$ cat src/rtl/vram_cmd_executor.sv
// Executes show_info commands: optional memory fetch of one byte, then renders it
// as a raw character or two uppercase hex characters into text VRAM.
module vram_cmd_executor #(
  parameter int unsigned MEM_LATENCY = 2
) (
  input  logic        clk,
  input  logic        rst,
  input  logic        cmd_valid,
  output logic        cmd_ready,
  input  logic [31:0] cmd,
  input  logic [15:0] mem_base,
  output logic        mem_re,
  output logic [15:0] mem_addr,
  input  logic [7:0]  mem_rdata,
  output logic        vram_we,
  output logic [9:0]  vram_addr,
  output logic [7:0]  vram_din,
  output logic        busy,
  output logic        done
);

  localparam int unsigned ADDR_W  = 16;
  localparam int unsigned VADDR_W = 10;
  localparam int unsigned DATA_W  = 8;
  localparam int unsigned WAIT_W  = 3;

  typedef enum logic [2:0] {
    IDLE,
    MEM_REQ,
    MEM_WAIT,
    WR_HI,
    WR_LO,
    DONE
  } state_t;

  typedef struct packed {
    logic [VADDR_W-1:0] v_ada;
    logic [3:0]         v_din_t;
    logic [DATA_W-1:0]  v_din;
    logic [7:0]         diff;
    logic               vram_write;
    logic               mem_read;
  } cmd_t;

  function automatic logic [DATA_W-1:0] to_hexchar(input logic [3:0] n);
    return (n < 4'd10) ? (8'h30 + {4'h0, n}) : (8'h37 + {4'h0, n});
  endfunction

  cmd_t               cmd_in;
  state_t             state_q, state_d;
  cmd_t               cmd_q, cmd_d;
  logic [ADDR_W-1:0]  base_q, base_d;
  logic [DATA_W-1:0]  src_q, src_d;
  logic [WAIT_W-1:0]  wait_q, wait_d;
  logic               hex_d;

  logic               cmd_ready_d, busy_d, done_d;
  logic               mem_re_d, vram_we_d;
  logic [ADDR_W-1:0]  mem_addr_d;
  logic [VADDR_W-1:0] vram_addr_d;
  logic [DATA_W-1:0]  vram_din_d;

  assign cmd_in = cmd_t'(cmd);

  // State and registered outputs; outputs are precomputed for the next state
  always_ff @(posedge clk) begin
    if (rst) begin
      state_q   <= IDLE;
      cmd_q     <= '0;
      base_q    <= '0;
      src_q     <= '0;
      wait_q    <= '0;
      cmd_ready <= 1'b1;
      busy      <= 1'b0;
      done      <= 1'b0;
      mem_re    <= 1'b0;
      mem_addr  <= '0;
      vram_we   <= 1'b0;
      vram_addr <= '0;
      vram_din  <= '0;
    end else begin
      state_q   <= state_d;
      cmd_q     <= cmd_d;
      base_q    <= base_d;
      src_q     <= src_d;
      wait_q    <= wait_d;
      cmd_ready <= cmd_ready_d;
      busy      <= busy_d;
      done      <= done_d;
      mem_re    <= mem_re_d;
      mem_addr  <= mem_addr_d;
      vram_we   <= vram_we_d;
      vram_addr <= vram_addr_d;
      vram_din  <= vram_din_d;
    end
  end

  // Next state, then the outputs that the next state presents
  always_comb begin
    state_d     = state_q;
    cmd_d       = cmd_q;
    base_d      = base_q;
    src_d       = src_q;
    wait_d      = wait_q;
    mem_re_d    = 1'b0;
    mem_addr_d  = mem_addr;
    vram_we_d   = 1'b0;
    vram_addr_d = vram_addr;
    vram_din_d  = vram_din;
    done_d      = 1'b0;

    case (state_q)
      IDLE: begin
        if (cmd_valid) begin
          cmd_d  = cmd_in;
          base_d = mem_base;
          if (cmd_in.mem_read) begin
            state_d = MEM_REQ;
          end else begin
            src_d   = cmd_in.v_din;
            state_d = WR_HI;
          end
        end
      end
      MEM_REQ: begin
        wait_d  = WAIT_W'(1);
        state_d = MEM_WAIT;
      end
      MEM_WAIT: begin
        if (wait_q == WAIT_W'(MEM_LATENCY)) begin
          src_d   = mem_rdata;
          state_d = WR_HI;
        end else begin
          wait_d = wait_q + WAIT_W'(1);
        end
      end
      WR_HI:   state_d = (cmd_q.v_din_t == 4'd1) ? WR_LO : DONE;
      WR_LO:   state_d = DONE;
      DONE:    state_d = IDLE;
      default: state_d = IDLE;
    endcase

    hex_d = (cmd_d.v_din_t == 4'd1);

    case (state_d)
      MEM_REQ: begin
        mem_re_d   = 1'b1;
        mem_addr_d = base_d + {8'h00, cmd_d.diff};
      end
      WR_HI: begin
        if (cmd_d.vram_write) begin
          vram_we_d   = 1'b1;
          vram_addr_d = cmd_d.v_ada;
          vram_din_d  = hex_d ? to_hexchar(src_d[7:4]) : src_d;
        end
      end
      WR_LO: begin
        if (cmd_d.vram_write) begin
          vram_we_d   = 1'b1;
          vram_addr_d = cmd_d.v_ada + VADDR_W'(1);
          vram_din_d  = to_hexchar(src_d[3:0]);
        end
      end
      DONE:    done_d = 1'b1;
      default: ;
    endcase

    cmd_ready_d = (state_d == IDLE);
    busy_d      = (state_d != IDLE);
  end

endmodule

$ cat config.mk
export PLATFORM = ihp-sg13g2
export DESIGN_NAME = vram_cmd_executor
export DESIGN_NICKNAME = d
export VERILOG_FILES = /design/src/rtl/vram_cmd_executor.sv
export SDC_FILE = /design/constraint.sdc
export NUM_CORES = 1
export LEC_CHECK = 0
export BUFFER_PORTS_ARGS = -buffer_cell sg13g2_buf_4
export CAP_MARGIN = 5
export CORE_ASPECT_RATIO = 1.2
export CORE_MARGIN = 35
export CORE_UTILIZATION = 35
export CTS_BUF_LIST = sg13g2_buf_8
export CTS_CLUSTER_DIAMETER = 30
export DETAILED_ROUTE_END_ITERATION = 8
export HOLD_SLACK_MARGIN = 0.1
export PLACE_DENSITY = 0.58
export SETUP_SLACK_MARGIN = 0.02
export SYNTH_ARGS = -nofsm -noshare
export SYNTH_HDL_FRONTEND = slang
export SYNTH_SLANG_ARGS = --single-unit
$ cat constraint.sdc
create_clock -name clk -period 1.6 [get_ports clk]
set_input_delay 0.32 -clock clk [delete_from_list [all_inputs] [get_ports clk]]
set_output_delay 0.32 -clock clk [all_outputs]
set_load 0.02 [all_outputs]
**Word level (Yosys, flattened, before mapping)**

Index checks and enable logic that the tools add are counted.
Widths: inputs -> output; s select.

- Register bits: 101
- Output and inout bits: 39
- Logic and storage cells: 79

- Add/sub/neg operators: 7
- Magnitude comparators: 2
- Equal/unequal tests: 14
- Multiplexer cells: 27
- Bitwise gates (word level): 1
- Reductions and logical operators: 10

Operators with widths:

| kind | number |
|---|---|
| $mux 32 | 2 |
| $mux 8 | 6 |
| $mux 16 | 2 |
| $pmux 8 s2 | 2 |
| $add 6x4->7 const A | 4 |
| $mux 10 | 2 |
| $pmux 10 s2 | 1 |
| $add 16x8->16 | 1 |
| $pmux 3 s5 | 1 |
| $mux 7 | 2 |
| $eq 3x2->1 const B | 4 |
| $add 10x1->10 const B | 1 |
| $eq 3x3->1 const B | 3 |
| $mux 3 | 3 |
| $eq 4x1->1 const B | 2 |
| $lt 4x4->1 const B | 2 |
| $eq 3x1->1 const B | 2 |
| $logic_not 3->1 | 2 |
| $ne 2x2->1 const B | 3 |
| $pmux 3 s2 | 1 |
| $mux 1 | 4 |
| $reduce_and 2->1 | 2 |
| $reduce_bool 2->1 | 2 |
| $reduce_or 2->1 | 2 |
| 5 further kinds | 5 |

**Longest topological paths before layout**

Gate-level depths: netlist of the first run.

- Word-level depth: 8
- Mapped depth: 14

**Worst setup path after synthesis of the first run**

Ideal clock, no wire load.

- Path type: input -> register
- Start point: input port cmd_valid
- End point: register vram_addr[8]
- Library setup time: 0.127 ns
- Data arrival time: 1.525 ns
- Data required time: 1.473 ns
- Path slack: -0.053 ns
- Stages on the path: 10
- Cells stage by stage: nor2b_2 > buf_8 > nand3_1 > a221oi_1 > buf_2 > and4_2 > nand4_1 > o21ai_1 > nand3b_1 > o21ai_1

- Cells in the longest elaborated chain, start to end: 5
- Elaborated cells on any way between the ends: 14
- Classes of those cells: add/sub: 1; eq/ne: 4; mux: 7; reduce/logical: 2

Ends and longest elaborated chain:

| item | RTL line | source |
|---|---|---|
| start, declared | 8 | `input logic cmd_valid,` |
| $mux 32 or $mux 3 (tied branches) | 114 | `if (cmd_valid) begin` |
| $mux 32 or $pmux 3 s5 (tied branches) | 112 | `case (state_q)` |
| $add 10x1->10 (tied with other cells) | 160 | `vram_addr_d = cmd_d.v_ada + VADDR_W'(1);` |
| $mux 10 (tied with other cells) | 158 | `if (cmd_d.vram_write) begin` |
| $pmux 10 s2 or $reduce_and 3->1 (tied branches) | - |  |
| end signal, assigned | 93 | `vram_addr <= vram_addr_d;` |
| end, declared | 16 | `output logic [9:0] vram_addr,` |

Parallel ways exist; a longest one is shown, timed or not. The select of a mux whose other input is x is not followed.
A chain may end at the register's enable or synchronous reset.

**Worst setup path in the final report of the first run**

- Start point: register state_q[2]
- End point: register vram_addr[9]

- Cells in the longest elaborated chain, start to end: 5
- Elaborated cells on any way between the ends: 19
- Classes of those cells: add/sub: 1; eq/ne: 8; mux: 7; reduce/logical: 3

Ends and longest elaborated chain:

| item | RTL line | source |
|---|---|---|
| start, declared | 50 | `state_t state_q, state_d;` |
| start signal, assigned | 82 | `state_q <= state_d;` |
| $logic_not 3->1 (tied with other cells) | 112 |  |
| $mux 32 or $pmux 3 s5 (tied branches) | 112 |  |
| $add 10x1->10 (tied with other cells) | 160 |  |
| $mux 10 (tied with other cells) | 158 |  |
| $pmux 10 s2 or $reduce_and 3->1 (tied branches) | - |  |

Parallel ways exist; a longest one is shown, timed or not. The select of a mux whose other input is x is not followed.

==> results of run 1 <==
[layout make-up]
| cell class | count | area share (%) |
|---|---|---|
| Clock inverter | 15 | 0.578 |
| Sequential cell | 92 | 31.9 |
| Multi-Input combinational cell | 489 | 34.7 |
| Tie cell | 92 | 4.73 |
| Inverter | 9 | 0.373 |
| Clock buffer | 17 | 2.84 |
| Timing Repair Buffer | 336 | 24.8 |
[power by group]
part / internal, mW / switching, mW / total [mW]
combinational: 0.618 / 0.637 / 1.26
sequential: 3.32 / 0.0654 / 3.38
clock: 0.803 / 0.644 / 1.45
[what timing repair did]
action / in CTS / in global routing
pin swaps: 15 / 58
setup buffers: 21 / 43
endpoints found under the setup margin: 30 / 35
gates resized for setup: 13 / 40
[tightest hold or removal path, cell delays in order]
cell	delay (ns)
sg13g2_buf_4	0.06
sg13g2_nand2_1	0.03
sg13g2_a21oi_1	0.05
[logic make-up (layout without fill, tap and decap cells)]
logic type | Yosys count | after routing | share of synthesized area, %
AND/OR/NAND/NOR | 263 | 263 | 23.2
AO/OA/AOI/OAI | 180 | 180 | 18.1
flip-flops | 92 | 92 | 45.7
buffers and inverters | 56 | 377 | 5.51
XOR/XNOR | 27 | 27 | 3.97
multiplexers | 19 | 19 | 3.51
other | 1 | 92 | 0.0735
[per-stage QoR]
step	cell area, um2	setup TNS, ns	worst slack [ns]	power, mW	hold slack [ns]
3_5_place_dp	13000	-6.44	-0.311	4.52	0.289
5_1_grt	14100	-2.04	-0.139	6.35	0.244
2_1_floorplan	10500	-0.0200	-0.0117	4.05	0.275
4_1_cts	13700	-0.0121	-0.0121	6.03	0.241
6_report	14100	-0.0601	-0.0174	6.08	0.259
3_3_place_gp	13000	-5.68	-0.262	4.51	0.287
[Yosys cell counts (all sizes together), types with 4 or more instances]
cell and count:
a221oi 13, nand3 41, nand2 80, buf 47, a21oi 87, nand4 8
xor2 12, mux2 19, a21o 13, o21ai 54, nor2 41, and3 4
or2 9, nor2b 10, xnor2 15, inv 9, a22oi 13, nand3b 4
nor3 10, dfrbpq 92, and4 4, and2 32, nand2b 13
[state kept, by name (all words and copies together), names as in the netlist]
name	flops
base_q	16
busy	1
cmd_q	23
cmd_ready	1
done	1
mem_addr	16
mem_re	1
src_q	8
state_q	3
vram_addr	10
vram_din	8
vram_we	1
wait_q	3
[cell usage in the layout (no fill, tap or decap), types with 9 or more instances in the layout]
cell type        synthesis  routed
sg13g2_and2_1           32      29
sg13g2_nand2b_1         12      12
sg13g2_buf_8             4      30
sg13g2_buf_4             3     110
sg13g2_mux2_1           18      18
sg13g2_a21o_1           13      13
sg13g2_a221oi_1         13      13
sg13g2_dfrbpq_1         92      89
sg13g2_buf_1            24     184
sg13g2_nor3_1           10       9
sg13g2_a21oi_1          85      79
sg13g2_xnor2_1          15      15
sg13g2_o21ai_1          54      54
sg13g2_nand2_1          80      72
sg13g2_a22oi_1          13      13
sg13g2_buf_2            15      29
sg13g2_nor2_1           38      37
sg13g2_xor2_1           12      12
sg13g2_inv_1             8      22
sg13g2_tiehi             1      92
sg13g2_nand3_1          41      41
[worst min path at each step]
| stage | slack (ns) | cells past startpoint | startpoint | endpoint |
|---|---|---|---|---|
| final | 0.26 | 3 | cmd[19] | cmd_q[19] |
| after global routing | 0.24 | 3 | mem_base[6] | base_q[6] |
| after CTS | 0.24 | 3 | cmd[19] | cmd_q[19] |
| after detailed placement | 0.29 | 2 | vram_din[7] | vram_din[7] |
| after global placement | 0.29 | 2 | mem_addr[12] | mem_addr[12] |
| after floorplan | 0.28 | 2 | cmd_q[20] | cmd_q[20] |
[per-layer routing]
metal   part of all wire (%)  wire length, um
Metal2                    58            14900
Metal3                    39             9990
Metal4                   3.9             1020
Metal5                 0.012                3
==> results.json, run 1 <==
{
  "timing.critical_path.to": "vram_addr[9]",
  "final_layout_size_suffix_gt1_share_pct": 19.7,
  "post_drt_via_cell_ratio": 5.52,
  "holdBufCountCts": 0,
  "timing.critical_path.arrival_ns": 1.74,
  "synth_warnings": 1,
  "chipHeight_um": 254,
  "fillers": 1625,
  "multi_input_area_um2": 4910,
  "taps": 0,
  "start_util_pct": 36.3,
  "fin_nets": 1096,
  "final.setup_skew_ns": 0.00655,
  "post_syn_instances": 638,
  "clock_sinks": 92,
  "p_leak_nw": 894,
  "place.gp.congestion": 0.525,
  "routedWlPerCell_um": 24.7,
  "timing.critical_path.max_delay_family": "simple AND/OR/NAND/NOR gates",
  "worst_r2r_endpoint": "vram_addr[9]",
  "grt_first_pass_wirelength_mm": 38.3,
  "finalSetupViolations": 6,
  "critPathLaunchType": "flip-flop",
  "final_core_utilization_pct": 51.9,
  "number_of_max_fanout_violations_in_the_final_report": 1,
  "critical-path-slowest-cell": "sg13g2_dfrbpq_2",
  "globalRoute.busiestLayer": "Metal2",
  "netlist.top_cell.by_area": "sg13g2_dfrbpq_1",
  "crit_path_end_kind": "flip-flop",
  "overall_global_routing_usage_pct": 5.87,
  "ioPinCount": 98,
  "postSynthRegisterBits": 92,
  "htreeDepth": 4,
  "synth.area.top_cells": "sg13g2_dfrbpq_1 (46%), sg13g2_a21oi_1 (7.8%), sg13g2_nand2_1 (5.9%)",
  "path_max_fanout": 7,
  "use_metal2_pct": 15.9,
  "placement.io_buffers": 97,
  "grt_pass1_vias": 5568,
  "routed-via-count": 5801,
  "type_of_the_worst_setup_path": "reg -> reg",
  "synth.distinct_cells": 39,
  "first_pass_iters": 4,
  "regToRegStartpoint": "state_q[2]",
  "final_max_slew_viol_count": 0,
  "drt_drc_violations_left": 0,
  "n_antenna_cell": 0,
  "netlist_area_um2": 9870,
  "critical_path_cell_count": 11,
  "floorplan.core_area_um2": 27200,
  "post_route_non_filler_standard_cell_count": 1050,
  "initialDrtViolationCount": 323,
  "power.ir.vdd_worst_mv": 6.51,
  "rsz_0062_raised_after_global_routing": "yes",
  "clkSlewWorstSetupHoldPaths_ns": 0.03,
  "final_period_minus_worst_setup_slack_ns": 1.62,
  "power_density_nw_per_um2": 431,
  "crit_path_buf_inv_count": 3,
  "timing.slew.headroom_pct": 91.7,
  "placedCellCount": 960,
  "metal3_global_route_usage_pct": 8.37,
  "grt_max_degree": 17,
  "crit_path_start": "state_q[2]",
  "timing.critical_path.slowest_cell_delay_ns": 0.22,
  "fmax_ghz": 0.618,
  "globalRoutemetal4Util_pct": 0,
  "violated_checks": "max-fanout violations, negative setup slack",
  "rr_worst_depth": 11,
  "min_period_over_period_pct": 101,
  "tritoncts": "built",
  "setup_ws_post_layout_ns": -0.0174,
  "layout.area.seq_um2": 4510,
  "hold_violations": 0,
  "area_growth_syn_to_layout_pct": 43.1,
  "cts_buffers": 17,
  "worstSkewPairLatency_ns": 0.24,
  "row_count": 47,
  "cp_required_ns": 1.72,
  "grt.overflow.total": 0,
  "most_used_flip_flop_cell_after_synthesis": "sg13g2_dfrbpq_1",
  "yosysTopAreaCellShare_pct": 45.7,
  "ant_nets": 0,
  "seq_area_frac_synth_pct": 45.7,
  "worst_hold_path_type": "in -> reg",
  "totalWireLength_mm": 25.9,
  "grt_antenna_before_repair": 0,
  "critPathMostFrequentCell": "sg13g2_buf_2",
  "clockRootBuffer": "sg13g2_buf_8",
  "ff2ff_setup_slack_ns": -0.02,
  "worstPathCellList": "buf_2 -> nor2b_2 -> buf_2 -> nand2_2 -> a221oi_1 -> buf_2 -> nand4_1 -> nor4_2 -> xnor2_1 -> o21ai_1 -> and2_1",
  "dp_hpwl_mm": 20.7,
  "worst-slew-pin-transition_ns": 0.208,
  "die_width_um": 223,
  "syn-mean-instance-area_um2": 15.5,
  "die_area_um2": 56700,
  "outcome": "complete, but fails checks",
  "max_cap_violations": 0,
  "max-clock-path-buffers": 2
}
(Power assumes the default switching activity.)
==> run 2: changes to the inputs <==
--- a/config.mk
+++ b/config.mk
@@ -11,3 +11,3 @@
 export CORE_MARGIN = 35
-export CORE_UTILIZATION = 35
+export CORE_UTILIZATION = 53
 export CTS_BUF_LIST = sg13g2_buf_8
@@ -16,3 +16,3 @@
 export HOLD_SLACK_MARGIN = 0.1
-export PLACE_DENSITY = 0.58
+export PLACE_DENSITY = 0.82
 export SETUP_SLACK_MARGIN = 0.02
==> constraint.sdc (replaced) <==
create_clock -name clk -period 1.6 [get_ports clk]
set_input_delay 0.16 -clock clk [delete_from_list [all_inputs] [get_ports clk]]
set_output_delay 0.16 -clock clk [all_outputs]
set_load 0.02 [all_outputs]
==> run 2 against run 1 <==
The run still ends with max-fanout violations, negative setup slack unresolved; non-clock buffer count decreased by 79; power is 2.3% lower; first-iteration DRC count rose by 24%; utilization increased by 23 points; design area shrank 5.0%; critical endpoint is now vram_din[1].
==> results.json, run 2 (same netlist as run 1, synthesis figures left out) <==
{
  "outcome": "complete, but fails checks",
  "violated_checks": "max-fanout violations, negative setup slack",
  "post_drt_via_cell_ratio": 5.89,
  "hold_violations": 0,
  "p_leak_nw": 377,
  "fmax_ghz": 0.566,
  "die_width_um": 195,
  "initialDrtViolationCount": 400,
  "fin_nets": 1017,
  "power_density_nw_per_um2": 443,
  "cellInternalPower_mw": 4.65,
  "max-clock-path-buffers": 2,
  "mostFrequentLayoutCell": "sg13g2_buf_1",
  "worstSkewPairLatency_ns": 0.23,
  "grt.overflow.total": 0,
  "setup_ws_post_layout_ns": -0.168,
  "type_of_the_worst_setup_path": "reg -> reg",
  "worst_r2r_endpoint": "vram_din[1]",
  "layout_top_registers": "cmd_q: 23 flops, base_q: 16 flops, mem_addr: 16 flops",
  "fillers": 758,
  "final_layout_size_suffix_gt1_share_pct": 19.3,
  "timing.critical_path.slowest_cell_delay_ns": 0.24,
  "final.setup_skew_ns": 0.00511,
  "power_frac_seq_pct": 56.9,
  "cts_buffers": 17,
  "row_count": 38,
  "cp_required_ns": 1.71,
  "clockPowerShare_pct": 23.9,
  "routed-via-count": 5722,
  "ff2ff_setup_slack_ns": -0.17,
  "final_max_slew_viol_count": 0,
  "totalWireLength_mm": 24.3,
  "placement.io_buffers": 97,
  "timing.critical_path.arrival_ns": 1.88,
  "dpl_cell_area_um2": 12400,
  "htreeDepth": 4,
  "ant_nets": 0,
  "pwr-share-comb_pct": 19.3,
  "floorplan.core_area_um2": 17900,
  "routedWlPerCell_um": 25.0,
  "max_cap_violations": 0,
  "placement.setup.worst_slack_ns": -0.158,
  "clkSlewWorstSetupHoldPaths_ns": 0.03,
  "regToRegStartpoint": "state_q[2]",
  "start_util_pct": 55.3,
  "min_period_over_period_pct": 110,
  "grt_first_pass_wirelength_mm": 35.7,
  "rsz_0062_raised_after_global_routing": "yes",
  "report.power.total_mw": 5.94,
  "critical-path-slowest-cell": "sg13g2_or4_1",
  "drt_drc_violations_left": 0,
  "tritoncts": "built",
  "final_core_utilization_pct": 75.2,
  "chipHeight_um": 220,
  "area_growth_syn_to_layout_pct": 36.0,
  "metal2Wirelength_mm": 13.4,
  "critPathLaunchType": "flip-flop",
  "worst-slew-pin-transition_ns": 0.243,
  "number_of_max_fanout_violations_in_the_final_report": 1,
  "net-switching-power_mw": 1.30,
  "grt_pass1_vias": 5305,
  "worst_hold_path_type": "in -> reg",
  "place.gp.congestion": 0.548,
  "rr_worst_depth": 9,
  "switching_share_pct": 21.8,
  "post-route-cell-area_um2": 13400,
  "grt_antenna_before_repair": 0,
  "clock_sinks": 92,
  "n_antenna_cell": 0,
  "routed-wl-metal3_mm": 9.42,
  "min_delay_path_depth": 3,
  "worstPathCellList": "buf_8 -> or4_1 -> a221oi_1 -> buf_2 -> o21ai_1 -> a221oi_1 -> mux2_1 -> a22oi_1 -> o21ai_1",
  "first_pass_iters": 6,
  "power.ir.vdd_worst_mv": 14.9,
  "worst_hold_startpoint": "cmd[20]",
  "ioPinCount": 98,
  "finalSetupViolations": 13,
  "holdPathEnd": "cmd_q[20]",
  "metal4RoutedLength_mm": 1.45,
  "timing.slew.headroom_pct": 90.3,
  "overall_global_routing_usage_pct": 7.16,
  "crit_path_end_kind": "flip-flop",
  "grt_max_degree": 17,
  "path_max_fanout": 7,
  "final_period_minus_worst_setup_slack_ns": 1.77,
  "taps": 0,
  "clockRootBuffer": "sg13g2_buf_8",
  "largest_register_ff_count": 23,
  "registers.top_by_ff_count": "cmd_q",
  "topRoutingLayerUsed": "Metal5",
  "layout_common_cells": "sg13g2_buf_1 (112), sg13g2_buf_4 (106), sg13g2_tiehi (92)",
  "dp_hpwl_mm": 19.0,
  "die_area_um2": 42700
}
## run 2: cell type report
cell class	instances	area, um2	share of cell area [%]
flip-flops and latches	92	4510	33.6
inverters	9	50.8	0.378
clock buffers	17	401	2.99
clock inverters	15	81.6	0.608
repair buffers	257	2830	21.1
multi-input cells	489	4880	36.4
tie cells	92	668	4.97
## run 2: worst max path at each step
| stage | start | end | cells after the start |
|---|---|---|---|
| final | state_q[2] | vram_din[1] | 9 |
| after CTS | state_q[1] | vram_din[3] | 11 |
| after floorplan | state_q[1] | vram_din[1] | 12 |
| after global routing | state_q[2] | vram_din[1] | 9 |
| after detailed placement | cmd_valid | vram_din[1] | 10 |
| after global placement | cmd_valid | vram_din[1] | 10 |
## run 2: critical path: cells and delay by family (launching register included)
kind | cells | cell delay (ns)
and+or+nand+nor | 1 | 0.24
muxes | 1 | 0.22
AOI/OAI and AO/OA | 5 | 0.71
DFF | 1 | 0.21
buffers and inverters | 2 | 0.26
## run 2: per-stage QoR
| step | setup TNS (ns) | std cells | hold WS, ns |
|---|---|---|---|
| final | -0.823 | 971 | 0.118 |
| after global routing | -2.76 | 971 | 0.107 |
| after CTS | -0.00215 | 945 | 0.102 |
| after detailed placement | -1.96 | 892 | 0.287 |
| after global placement | -1.00 | 892 | 0.283 |
| after floorplan | 0 | 729 | 0.266 |
## run 2: routing by layer
metal   vias up  track usage [%]
Metal5        -                0
Metal4        4                0
Metal3      256             10.1
Metal2     2594             19.6
Metal1     2868                -
## run 2: what timing repair did
item                       4_1_cts  5_1_grt
hold buffers                     5        2
hold endpoints to repair         7        2
setup endpoints to repair       31       29
gates resized for setup         11       31
setup buffers                   16       26
pin swaps                       16       48
## run 2: power groups by stage
| stage | combinational, mW | sequential [mW] | clock [mW] |
|---|---|---|---|
| after floorplan | 0.631 | 3.42 | 0 |
| after global placement | 0.993 | 3.40 | 0 |
| after detailed placement | 1.02 | 3.41 | 0 |
| after CTS | 1.06 | 3.38 | 1.44 |
| after global routing | 1.24 | 3.39 | 1.52 |
| final | 1.14 | 3.38 | 1.42 |
